--- config.mk ---
export PLATFORM = asap7
export DESIGN_NAME = ps2_move_decoder
export DESIGN_NICKNAME = d
export VERILOG_FILES = /design/src/rtl/tetris_pkg.sv /design/src/rtl/ps2_seq_fsm.sv /design/src/rtl/ps2_move_decoder.sv
export SDC_FILE = /design/constraint.sdc
export NUM_CORES = 1
export LEC_CHECK = 0
export BUFFER_PORTS_ARGS = -buffer_cell BUFx2_ASAP7_75t_R
export CAP_MARGIN = 5
export CORE_ASPECT_RATIO = 1.5
export CORE_UTILIZATION = 50
export CORNER = TC
export CTS_CLUSTER_DIAMETER = 5
export CTS_CLUSTER_SIZE = 24
export DETAILED_ROUTE_END_ITERATION = 12
export GPL_TIMING_DRIVEN = 1
export PLACE_DENSITY_LB_ADDON = 0.2
export REMOVE_ABC_BUFFERS = 1
export SLEW_MARGIN = 20
export SYNTH_ARGS = -nofsm -noshare
export SYNTH_HDL_FRONTEND = slang
export SYNTH_HIERARCHICAL = 1
export SYNTH_MINIMUM_KEEP_SIZE = 0
export SYNTH_SLANG_ARGS = --single-unit
--- constraint.sdc ---
# times in ps, capacitances in fF
create_clock -name clock -period 340 [get_ports clock]
set_clock_uncertainty 15 [all_clocks]
set_input_delay 17 -clock clock [delete_from_list [all_inputs] [get_ports clock]]
set_output_delay 17 -clock clock [all_outputs]
set_load 2 [all_outputs]
--- src/rtl/tetris_pkg.sv ---
// rtl/tetris_pkg.sv - shared scan codes, sequence FSM states and key bit indices
package tetris_pkg;

    localparam logic [7:0] SC_EXT   = 8'hE0;
    localparam logic [7:0] SC_BRK   = 8'hF0;
    localparam logic [7:0] SC_LEFT  = 8'h6B;
    localparam logic [7:0] SC_RIGHT = 8'h74;
    localparam logic [7:0] SC_UP    = 8'h75;
    localparam logic [7:0] SC_DOWN  = 8'h72;
    localparam logic [7:0] SC_SPACE = 8'h29;

    typedef enum logic [1:0] {
        ST_IDLE    = 2'd0,
        ST_EXT     = 2'd1,
        ST_BRK     = 2'd2,
        ST_EXT_BRK = 2'd3
    } seq_state_t;

    localparam int HB_LEFT   = 0;
    localparam int HB_RIGHT  = 1;
    localparam int HB_ROTATE = 2;
    localparam int HB_DOWN   = 3;

    typedef struct packed {
        logic       valid;
        logic       is_break;
        logic       is_ext;
        logic [7:0] code;
    } key_event_t;

endpackage

--- src/rtl/ps2_seq_fsm.sv ---
// rtl/ps2_seq_fsm.sv - set-2 prefix FSM with sequence timeout, emits one registered key event
module ps2_seq_fsm
    import tetris_pkg::*;
#(
    parameter int TIMEOUT_CYCLES = 1000000,
    parameter int CNT_W          = 20
) (
    input  logic       clock,
    input  logic       resetn,
    input  logic [7:0] i_key_data,
    input  logic       i_key_valid,
    output key_event_t o_event
);

    seq_state_t             r_state;
    seq_state_t             w_next_state;
    logic       [CNT_W-1:0] r_cnt;
    key_event_t             r_event;
    key_event_t             w_event;
    logic                   w_timeout;

    assign w_timeout = (r_state != ST_IDLE) && (r_cnt == CNT_W'(TIMEOUT_CYCLES - 1));

    always_ff @(posedge clock) begin
        if (!resetn) begin
            r_state <= ST_IDLE;
            r_cnt   <= '0;
            r_event <= '0;
        end else begin
            r_state <= w_next_state;
            r_event <= w_event;
            if (i_key_valid || w_timeout)
                r_cnt <= '0;
            else if (r_state != ST_IDLE)
                r_cnt <= r_cnt + 1'b1;
        end
    end

    // A byte arriving on the timeout cycle wins: it still completes the sequence.
    always_comb begin
        w_next_state = r_state;
        w_event      = '0;
        if (i_key_valid) begin
            w_event.code = i_key_data;
            unique case (r_state)
                ST_IDLE: begin
                    if (i_key_data == SC_EXT)
                        w_next_state = ST_EXT;
                    else if (i_key_data == SC_BRK)
                        w_next_state = ST_BRK;
                    else
                        w_event.valid = 1'b1;
                end
                ST_EXT: begin
                    if (i_key_data == SC_BRK) begin
                        w_next_state = ST_EXT_BRK;
                    end else if (i_key_data != SC_EXT) begin
                        w_event.valid  = 1'b1;
                        w_event.is_ext = 1'b1;
                        w_next_state   = ST_IDLE;
                    end
                end
                ST_BRK: begin
                    w_event.valid    = 1'b1;
                    w_event.is_break = 1'b1;
                    w_next_state     = ST_IDLE;
                end
                ST_EXT_BRK: begin
                    w_event.valid    = 1'b1;
                    w_event.is_break = 1'b1;
                    w_event.is_ext   = 1'b1;
                    w_next_state     = ST_IDLE;
                end
                default: w_next_state = ST_IDLE;
            endcase
        end else if (w_timeout) begin
            w_next_state = ST_IDLE;
        end
    end

    assign o_event = r_event;

endmodule

--- src/rtl/ps2_move_decoder.sv ---
// rtl/ps2_move_decoder.sv - maps key events to held/pending moves and issues them on the game tick
module ps2_move_decoder
    import tetris_pkg::*;
#(
    parameter int TIMEOUT_CYCLES = 1000000,
    parameter int CNT_W          = 20
) (
    input  logic       clock,
    input  logic       resetn,
    input  logic [7:0] key_data,
    input  logic       key_valid,
    input  logic       tick_en,
    output logic       left_true,
    output logic       right_true,
    output logic       rotate_true,
    output logic       speed_true,
    output logic [3:0] held
);

    key_event_t w_event;
    logic [3:0] r_held;
    logic [2:0] r_pend;
    logic       r_left;
    logic       r_right;
    logic       r_rotate;
    logic       r_speed;
    logic       w_hit;
    logic [1:0] w_idx;
    logic [3:0] w_mask;
    logic [3:0] w_held_next;
    logic [2:0] w_pend_set;

    ps2_seq_fsm #(
        .TIMEOUT_CYCLES (TIMEOUT_CYCLES),
        .CNT_W          (CNT_W)
    ) u_seq (
        .clock       (clock),
        .resetn      (resetn),
        .i_key_data  (key_data),
        .i_key_valid (key_valid),
        .o_event     (w_event)
    );

    // Keypad arrows (non-extended) deliberately fall through unmapped.
    always_comb begin
        w_hit = 1'b0;
        w_idx = 2'd0;
        if (w_event.is_ext) begin
            unique case (w_event.code)
                SC_LEFT:  begin w_hit = 1'b1; w_idx = 2'(HB_LEFT);   end
                SC_RIGHT: begin w_hit = 1'b1; w_idx = 2'(HB_RIGHT);  end
                SC_DOWN:  begin w_hit = 1'b1; w_idx = 2'(HB_DOWN);   end
                SC_UP:    begin w_hit = 1'b1; w_idx = 2'(HB_ROTATE); end
                default:  ;
            endcase
        end else if (w_event.code == SC_SPACE) begin
            w_hit = 1'b1;
            w_idx = 2'(HB_ROTATE);
        end
    end

    always_comb begin
        w_mask      = (w_event.valid && w_hit) ? (4'b0001 << w_idx) : 4'b0000;
        w_held_next = r_held;
        w_pend_set  = 3'b000;
        if (w_event.is_break) begin
            w_held_next = r_held & ~w_mask;
        end else begin
            w_held_next = r_held | w_mask;
            w_pend_set  = w_mask[2:0] & ~r_held[2:0];
        end
    end

    // A new press on the tick cycle is merged after the clear so it is not lost.
    always_ff @(posedge clock) begin
        if (!resetn) begin
            r_held   <= '0;
            r_pend   <= '0;
            r_left   <= 1'b0;
            r_right  <= 1'b0;
            r_rotate <= 1'b0;
            r_speed  <= 1'b0;
        end else begin
            r_held  <= w_held_next;
            r_speed <= r_held[HB_DOWN];
            if (tick_en) begin
                r_left   <= r_pend[HB_LEFT] & ~r_pend[HB_RIGHT];
                r_right  <= r_pend[HB_RIGHT] & ~r_pend[HB_LEFT];
                r_rotate <= r_pend[HB_ROTATE];
                r_pend   <= w_pend_set;
            end else begin
                r_pend <= r_pend | w_pend_set;
            end
        end
    end

    assign left_true   = r_left;
    assign right_true  = r_right;
    assign rotate_true = r_rotate;
    assign speed_true  = r_speed;
    assign held        = r_held;

endmodule

==> results of run 1 <==
[final timing paths]
check                           depth (start not counted)                        start  slack [ps]                            to
worst min register to register                          1           held[3]$_SDFF_PN0_          42            held[3]$_SDFF_PN0_
worst max register to register                          5  u_seq/r_cnt[4]$_SDFFE_PP0P_          14  u_seq/r_cnt[13]$_SDFFE_PP0P_
worst max-delay path                                    5  u_seq/r_cnt[4]$_SDFFE_PP0P_          14  u_seq/r_cnt[13]$_SDFFE_PP0P_
worst min-delay path                                    5                  key_data[6]           8   u_seq/o_event[6]$_SDFF_PN0_
[cell families (layout without fill, tap and decap cells)]
kind of cell	after synthesis	after routing	share of synthesized area
buf+inv	51	104	0.0894
compound gates	33	33	0.134
simple gates	100	100	0.320
xor+xnor	6	6	0.0319
flops	44	44	0.425
[routing by layer]
metal	vias up	global-route usage	wire length (um)
M7	-	0	0
M6	0	0	0
M5	0	0.0226	14
M4	15	0.0229	24
M3	53	0.165	286
M2	1097	0.118	166
M1	894	-	-
[registers in the layout (all words and copies together) (netlist names)]
register,cells
u_seq/r_cnt,20
u_seq/o_event,11
held,4
r_pend,3
u_seq/r_state,2
left_true,1
right_true,1
rotate_true,1
speed_true,1
[placed cells by master, fill, tap and decap left out]
| master | count |
|---|---|
| AND5x1 | 1 |
| AND3x2 | 1 |
| INVx1 | 42 |
| AND2x2 | 10 |
| NOR2x1 | 11 |
| OA211x2 | 12 |
| OA21x2 | 8 |
| AND4x2 | 1 |
| AND3x1 | 28 |
| AND5x2 | 1 |
| NOR3x1 | 4 |
| OR4x1 | 5 |
| AO21x1 | 1 |
| DFFHQNx1 | 44 |
| OAI21x1 | 8 |
| OR5x1 | 6 |
| AO211x2 | 1 |
| OA31x2 | 1 |
| XOR2x2 | 4 |
| AND4x1 | 6 |
| BUFx3 | 8 |
| XNOR2x2 | 2 |
| OR2x2 | 3 |
| NAND2x1 | 14 |
| INVx3 | 2 |
| OR3x1 | 9 |
| AOI211x1 | 2 |
| BUFx2 | 52 |
[area by class of cell]
cell class / instances / share of cell area
Sequential cell: 44 / 0.357
Multi-Input combinational cell: 139 / 0.408
Clock inverter: 2 / 0.00406
Timing Repair Buffer: 55 / 0.115
Tap cell: 68 / 0.0552
Inverter: 42 / 0.0511
Clock buffer: 5 / 0.0101
[worst max-delay path: stages (launching register included)]
cell and delay, ps:
DFFHQNx1 69, OR3x1 44, OR4x1 64, OR5x1 64, XOR2x2 39, AND2x2 19
[through the flow]
step,setup WS [ps],total power [mW],utilization,area [um^2],cells
final,14.1,0.239,0.625,35.9,355
after global routing,9.25,0.245,0.625,35.9,355
after CTS,14.5,0.240,0.624,35.9,354
after detailed placement,20.6,0.174,0.581,33.4,320
after global placement,23.9,0.174,0.581,33.4,320
after floorplan,9.96,0.167,-,29.3,225
[report_power, final]
group,switching (mW),internal [mW]
Clock,0.0493,0.0176
Combinational,0.00976,0.00875
Sequential,0.000409,0.153
Total,0.0594,0.179
==> metrics.md, run 1 <==
| Metric | Value |
|---|---|
| Status | finished, final reports clean |
| Post-synth top area share | 0.425 |
| Num ports | 20 |
| Deepest clock path buffer count | 2 |
| Period utilization | 0.958 |
| P per Cell Area | ~6600 nW/um^2 |
| Ys flop type | DFFHQNx1 |
| Post_cts resized | 0 |
| Row cnt | 34 |
| Post-synthesis register bit count | between 40 and 50 |
| Via count | around 2.1k |
| Startpoint Class | flop |
| Setup TNS | 0 ps |
| Via/cell ratio | slightly below 6 |
| WL final | just under 500 um |
| Footprint of the multi-input gates | 14.7 um^2 |
| MaxCap Viol Count | 0 |
| Worst VDD drop | around 0.0016 V |
| First-pass GRT wire length | ~860 um |
| Slew @ Worst Pin | roughly 80 ps |
| TritonCTS Buffers | 5 |
| Unrepaired setup endpoints after global routing | false |
| Diodes inserted | 0 |
| Die Wd | 8.34 um |
| Filler cells | ~340 |
| Total GRT Usage | 0.0687 |
| Full die area | a little under 100 um^2 |
| Dpl hpwl | around 370 um |
| Pin count of the biggest net entering global routing | 23 |
| Required time worst endpoint | roughly 370 ps |
| Fmax | a little over 3000 MHz |
| Setup bufs post-CTS | 0 |
| Placeable Area | roughly 58 um^2 |
| Proportion of layout cells with a drive suffix above 1 | 0.369 |
| Final nets | 299 |
| Cell leakage power | approximately 32 nW |
| Hold buffers post-CTS | 27 |
| Slew Limit Fails | 0 |
| Area delta synth->final | 19.1% |
| Post-Syn Area | just over 30 um^2 |
| CTS tree | built |
| H-tree levels | 2 |
| Post-layout min period | around 330 ps |
| CP Capture Type | flop |
| Synth cell types | 29 |
| Drt pass-1 iters | 4 |
| Ys Warns | 33 |
| Vias in the first global route | approximately 2.1k |
| Final Hold Fails | 0 |
| Ys async rst share | 0 |
| Final setup vio count | 0 |
| Syn Inst Count | about 230 |
| Routed Antenna Nets | 0 |
| Gr ovfl total | 0 |
| Largest cells by area after synthesis | DFFHQNx1 43%, AND3x1 8.1%, INVx1 6.1%, OA211x2 4.6%, NAND2x1 4.1% |
| Worst-skew pair later-pin latency | around 55 ps |
| DRT iter0 DRCs | 33 |
| PortBufs | 19 |
| Crit path max fanout | 9 |
| Post-Synthesis Mean Instance Area | 0.129 um^2 |
| Final hold slack | roughly 7.6 ps |
| Top post-synthesis cells by count | 44 x DFFHQNx1, 42 x INVx1, 28 x AND3x1, 14 x NAND2x1, 12 x OA211x2 |
| Die Height | between 10 and 15 um |
| Final Wtd Congestion | 0.529 |
| WS Path Type | flop to flop |
| # clock sinks | 44 |
| Yosys top cell by area | DFFHQNx1 |
| Drt drc | 0 |
| Reg area | 12.8 um^2 |
| Worst endpoint data arrival time | 354 ps |
| Initial Util | 0.525 |
| Clk slew on worst S/H paths | between 30 and 40 ps |
| Hold Crit Class | input pin to flop |
| Seq/Total Area, Yosys | 0.425 |
| Slew headroom | 0.745 |
| Most frequent cell after synthesis | DFFHQNx1 |
| Clock tree root driver cell | BUFx2 |
| Drt wl/cell | approximately 1.4 um |
No activity file was read; power rests on OpenSTA's default activity.
==> run 2: changes to the inputs <==
CORE_MARGIN = 1.5   (was not set)
==> metrics.md, run 2 (synthesis results as in run 1) <==
| Metric | Value |
|---|---|
| Drt pass-1 iters | 2 (-2) |
| Via count | 2046 (-0.63%) |
| Die Wd | 9.34 um (+12%) |
| Via/cell ratio | 5.72 (-1.5%) |
| Final core utilization | 0.632 (+0.00723) |
| Slew headroom | 0.751 (+0.00643) |
| Unrepaired setup endpoints after global routing | false |
| CP Capture Type | flop |
| Post_cts resized | 0 (unchanged) |
| Hold Crit Class | input pin to flop |
| Initial Util | 0.520 (-0.00448) |
| First-pass GRT wire length | 806 um (-6.3%) |
| Finished Cell Area | 36.7 um^2 (+2.0%) |
| Num ports | 20 (unchanged) |
| Slew Limit Fails | 0 (unchanged) |
| H-tree levels | 2 (unchanged) |
| Drt drc | 0 (unchanged) |
| WS Path Type | flop to flop |
| Worst endpoint data arrival time | 355 ps (about the same) |
| Full die area | 117 um^2 (+22%) |
| Setup TNS | 0 ps (unchanged) |
| Post-layout min period | 324 ps (-1.65 ps) |
| # clock sinks | 44 (unchanged) |
| Worst-skew pair later-pin latency | 56 ps (about the same) |
| Required time worst endpoint | 371 ps (+2 ps) |
| P per Cell Area | 7660 nW/um^2 (+15%) |
| Routed Antenna Nets | 0 (unchanged) |
| Final Hold Fails | 0 (unchanged) |
| Max FFs per register | 20 (unchanged) |
| CTS tree | built |
| Worst VDD drop | 0.00273 V (+67%) |
| Pin count of the biggest net entering global routing | 23 (unchanged) |
| Final setup vio count | 0 (unchanged) |
| Area delta synth->final | 21.5% |
| MaxCap Viol Count | 0 (unchanged) |
| PortBufs | 19 (unchanged) |
| TritonCTS Buffers | 5 (unchanged) |
| Drt wl/cell | 1.31 um (-5.3%) |
| Deepest clock path buffer count | 2 (unchanged) |
| Most frequent cells in the layout | 53 x BUFx2, 44 x DFFHQNx1, 42 x INVx1 |
| Clk slew on worst S/H paths | 42 ps (+2 ps) |
| Row cnt | 34 (unchanged) |
| Commonest non-fill, non-tap cell in the layout | BUFx2 |
| Vias in the first global route | 2042 (-3.9%) |
| Diodes inserted | 0 (unchanged) |
| Final Wtd Congestion | 0.501 (-5.2%) |
| Final hold slack | 2.33 ps (-5.28 ps) |
| Final nets | 301 (+0.67%) |
| Proportion of layout cells with a drive suffix above 1 | 0.376 (+0.00652) |
| Total GRT Usage | 0.0521 (-0.0166) |
| Gr ovfl total | 0 (unchanged) |
| Slew @ Worst Pin | 79.6 ps (-2.06 ps) |
| Die Height | 12.5 um (+8.7%) |
| Crit path max fanout | 9 (unchanged) |
| Fmax | 3080 MHz (+0.51%) |
| WL final | 469 um (-4.5%) |
| Startpoint Class | flop |
| Filler cells | 330 (-1.5%) |
| Biggest register | u_seq/r_cnt |
| Dpl hpwl | 335 um (-10%) |
| Area after DPL | 33.5 um^2 (+0.26%) |
| Placeable Area | 58.0 um^2 (+0.86%) |
| Status | finished, final reports clean |
| Cell leakage power | 33.2 nW (+3.8%) |
| Period utilization | 0.954 (-0.00484) |
| DRT iter0 DRCs | 11 (-67%) |
| Clock tree root driver cell | BUFx2 |
| Total power | 0.281 mW (+18%) |
run 2: cell types whose count changed in the layout (fill, tap and decap cells not counted), sizes merged:
cell / delta
BUF: +4
INV: -1
run 2: stage by stage:
stage,std cells,setup slack (ps)
after global routing,358,7.70
after CTS,358,14.2
final,358,15.8
after floorplan,225,9.96
after detailed placement,321,20.6
after global placement,321,22.9
run 2: critical path, stage by stage, from the launching register on:
cell and delay [ps]:
DFFHQNx1 69, OR3x1 44, OR4x1 64, OR5x1 64, XOR2x2 39, AND2x2 19
run 2: power by group:
part,switching [mW],leakage (nW),internal (mW)
clock,0.0513,1.44,0.0576
combinational,0.00964,22.1,0.00896
sequential,0.000418,9.67,0.153
run 2: cell type report:
| class | instances | area, um^2 | area share |
|---|---|---|---|
| sequential | 44 | 12.8 | 0.350 |
| clock inverter | 1 | 0.0729 | 0.00199 |
| clock buffer | 7 | 1.01 | 0.0274 |
| tap | 68 | 1.98 | 0.0541 |
| inverter | 42 | 1.84 | 0.0501 |
| timing repair buffer | 57 | 4.29 | 0.117 |
| multi-input combinational | 139 | 14.7 | 0.400 |
run 2: routing by layer:
metal	routed length [um]	track usage	vias up
M2	183	0.0972	1068
M5	17	0.0200	0
M3	240	0.118	68
M7	0	0	-
M4	28	0.0170	11
M6	0	0	0
M1	-	-	899
run 2: repair_timing:
action,CTS,global route
endpoints found under the hold margin,21,0
hold buffers,29,0
setup buffers,0,0
run 2: final timing paths:
check                                               endpoint  cells past startpoint                        start  slack (ps)
worst max-delay path            u_seq/r_cnt[13]$_SDFFE_PP0P_                      5  u_seq/r_cnt[3]$_SDFFE_PP0P_          16
worst min-delay path                rotate_true$_SDFFE_PN0P_                      3                      tick_en           2
worst max register to register  u_seq/r_cnt[13]$_SDFFE_PP0P_                      5  u_seq/r_cnt[3]$_SDFFE_PP0P_          16
worst min register to register            held[3]$_SDFF_PN0_                      1           held[3]$_SDFF_PN0_          42
==> run 3: changes to the inputs <==
ABC_AREA = 1   (was not set)
==> metrics.md, run 3 <==
| Metric | Value |
|---|---|
| Post-synth top area share | 0.335 (-0.0896) |
| Final Wtd Congestion | 0.530 (+5.8%) |
| WS Path Type | flop to flop |
| Drt wl/cell | 1.38 um (+5.6%) |
| Status | finished, final reports clean |
| H-tree levels | 2 (unchanged) |
| Post-synthesis register bit count | 44 (unchanged) |
| Final nets | 366 (+22%) |
| Syn Inst Count | 299 (+28%) |
| Compound-Gate Fraction of Synth Area | 0.141 (+0.00762) |
| Top post-synthesis cells by count | 50 x INVx1, 44 x DFFHQNx1, 35 x NOR2x1, 23 x NAND2x1, 20 x AOI21x1 |
| Routed Antenna Nets | 0 (unchanged) |
| Initial Util | 0.510 (-0.0109) |
| MaxCap Viol Count | 0 (unchanged) |
| Max FFs per register | 20 (unchanged) |
| Worst-skew pair later-pin latency | 58 ps (+2 ps) |
| Ys async rst share | 0 (unchanged) |
| CP top delay family | flip-flops |
| Cell leakage power | 37.0 nW (+11%) |
| Total GRT Usage | 0.0568 (+0.00462) |
| Drt drc | 0 (unchanged) |
| Slew headroom | 0.693 (-0.0584) |
| Die Height | 13.7 um (+9.5%) |
| Hold path start | key_data[2] |
| Critical-path top delay cell | DFFHQNx1 |
| Period utilization | 0.856 (-0.0977) |
| GR Util M3 | 0.136 (+0.0178) |
| Final setup vio count | 0 (unchanged) |
| Placeable Area | 75.1 um^2 (+29%) |
| # clock sinks | 44 (unchanged) |
| Worst VDD drop | 0.00176 V (-36%) |
| Crit path max fanout | 11 (+2) |
| Total power | 0.300 mW (+6.9%) |
| Commonest non-fill, non-tap cell in the layout | BUFx2 |
| Most frequent cell after synthesis | INVx1 |
| Via/cell ratio | 5.57 (-2.5%) |
| Hold Crit Class | input pin to flop |
| Post-Syn Area | 38.2 um^2 (+27%) |
| Reg area | 12.8 um^2 (unchanged) |
| Die Wd | 10.1 um (+8.5%) |
| Clk slew on worst S/H paths | 44 ps (+2 ps) |
| Main combinational cell family by area after synthesis | simple AND/OR/NAND/NOR gates |
| Ys Warns | 33 (unchanged) |
| Filler cells | 401 (+22%) |
| Seq/Total Area, Yosys | 0.335 (-0.0896) |
| Grt M2 use | 0.0904 (-0.00674) |
| Num ports | 20 (unchanged) |
| WL final | 599 um (+28%) |
| Deepest clock path buffer count | 2 (unchanged) |
| Setup TNS | 0 ps (unchanged) |
| Most frequent cells in the layout | 56 x BUFx2, 50 x INVx1, 44 x DFFHQNx1 |
| Slowest cell delay on critical path | 70 ps (about the same) |
| Final Hold Fails | 0 (unchanged) |
| Dpl hpwl | 463 um (+38%) |
| Post-Synthesis Mean Instance Area | 0.128 um^2 (-0.83%) |
| Yosys top cell by area | DFFHQNx1 |
| CP startpoint | u_seq/r_cnt[8]$_SDFFE_PP0P_ |
| Simple-Gate Fraction of Synth Area | 0.416 (+0.0965) |
| XOR/XNOR share of the synthesized area | 0.0168 (-0.0151) |
| Full die area | 139 um^2 (+19%) |
| Worst endpoint data arrival time | 318 ps (-37 ps) |
| Via count | 2413 (+18%) |
| Clock tree root driver cell | BUFx2 |
| Diodes inserted | 0 (unchanged) |
| CTS tree | built |
| Biggest register | u_seq/r_cnt |
| TritonCTS Buffers | 5 (unchanged) |
| Gr ovfl total | 0 (unchanged) |
| Finished Cell Area | 45.0 um^2 (+23%) |
| PortBufs | 19 (unchanged) |
| Fmax | 3440 MHz (+11%) |
| Post-layout min period | 291 ps (-33.2 ps) |
| Synth cell types | 31 (+6.9%) |
| Startpoint Class | flop |
| Ys flop type | DFFHQNx1 |
| Global-route track usage on M4 | 0.0188 (+0.00175) |
| Row cnt | 39 (+15%) |
| Area delta synth->final | 17.7% |
| P per Cell Area | 6670 nW/um^2 (-13%) |
| Unrepaired setup endpoints after global routing | false |
| DRT iter0 DRCs | 56 (+45) |
| Adder-Cell Fraction of Synth Area | 0 (unchanged) |
| Slew Limit Fails | 0 (unchanged) |
| Largest cells by area after synthesis | DFFHQNx1 34%, NOR2x1 8.0%, AOI21x1 6.1%, INVx1 5.7%, NAND3x1 5.5% |
| Drt pass-1 iters | 4 (+2) |
| CP Buf/Inv Count | 2 (+2) |
| Vias in the first global route | 2451 (+20%) |
| Worst path cell trace | INVx1, NOR2x1, NAND2x1, NOR3x1, AOI21x1, NAND2x2, BUFx6f, AOI211x1 |
| Proportion of layout cells with a drive suffix above 1 | 0.338 (-0.0378) |
| Worst r2r src | u_seq/r_cnt[8]$_SDFFE_PP0P_ |
| First-pass GRT wire length | 1.01 mm (+26%) |
| Top Usage Layer GRT | M3 |
| Slew @ Worst Pin | 98.3 ps (+18.7 ps) |
| Area after DPL | 41.6 um^2 (+24%) |
| Footprint of the multi-input gates | 22.0 um^2 (+50%) |
| Pin count of the biggest net entering global routing | 22 (-4.3%) |
| CP Capture Type | flop |
| Required time worst endpoint | 367 ps (-4 ps) |
-- run 3: cell types whose count changed after synthesis, moves of 7 or more --
cell	delta
NAND2x1	+9
NOR2x2	+10
AOI21x1	+20
NAND3x1	+13
NOR2x1	+24
OR3x1	-7
INVx1	+8
OA211x2	-10
OA21x2	-7
AND3x1	-10
-- run 3: path summary, 6_finish.rpt --
check | depth (start not counted) | slack, ps | endpoint
worst max register to register | 8 | 49 | u_seq/r_cnt[16]$_SDFFE_PP0P_
worst min register to register | 1 | 35 | rotate_true$_SDFFE_PN0P_
worst max-delay path | 8 | 49 | u_seq/r_cnt[16]$_SDFFE_PP0P_
worst min-delay path | 5 | 5 | u_seq/o_event[2]$_SDFF_PN0_
-- run 3: through the flow --
stage	setup slack, ps	hold slack [ps]	utilization	instances
6_report	49.0	4.96	0.599	433
5_1_grt	37.8	0.516	0.599	433
4_1_cts	48.3	0.321	0.598	432
3_5_place_dp	53.7	23.1	0.554	393
3_3_place_gp	56.2	23.2	0.554	393
2_1_floorplan	31.9	3.80	-	294
-- run 3: final cells by class --
type | count | share of cell area
well taps | 78 | 0.0506
clock inverters | 1 | 0.00162
flip-flops and latches | 44 | 0.285
clock buffers | 7 | 0.0224
inverters | 59 | 0.0642
multi-input cells | 191 | 0.488
repair buffers | 53 | 0.0878
-- run 3: repair_timing --
action,4_1_cts,5_1_grt
gates resized for setup,0,0
hold endpoints to repair,25,1
hold buffers,31,1
setup buffers,0,0
-- run 3: cells by family (layout without fill, tap and decap cells) --
family | Yosys count | in the layout
AOI/OAI and AO/OA | 46 | 46
xor gates and xnor gates | 4 | 4
buffers and inverters | 64 | 120
DFF | 44 | 44
and+or+nand+nor | 141 | 141
-- run 3: layer usage --
metal,routed length (um),vias up,part of all wire
M1,-,1045,-
M2,187,1282,0.31
M3,353,63,0.59
M4,30,23,0.050
M5,28,0,0.047
M6,0,0,0
M7,0,-,0
-- run 3: where the power goes --
group | total (mW) | leakage (nW) | internal (mW) | switching (mW)
logic | 0.0343 | 25.8 | 0.0131 | 0.0212
clock network | 0.111 | 1.44 | 0.0576 | 0.0532
registers | 0.155 | 9.70 | 0.154 | 0.00125
total | 0.300 | 37.0 | 0.225 | 0.0756
-- run 3: worst min-delay path, stage by stage --
cell and delay [ps]:
BUFx2 15, BUFx2 19, BUFx2 18, AND3x1 13, BUFx2 17
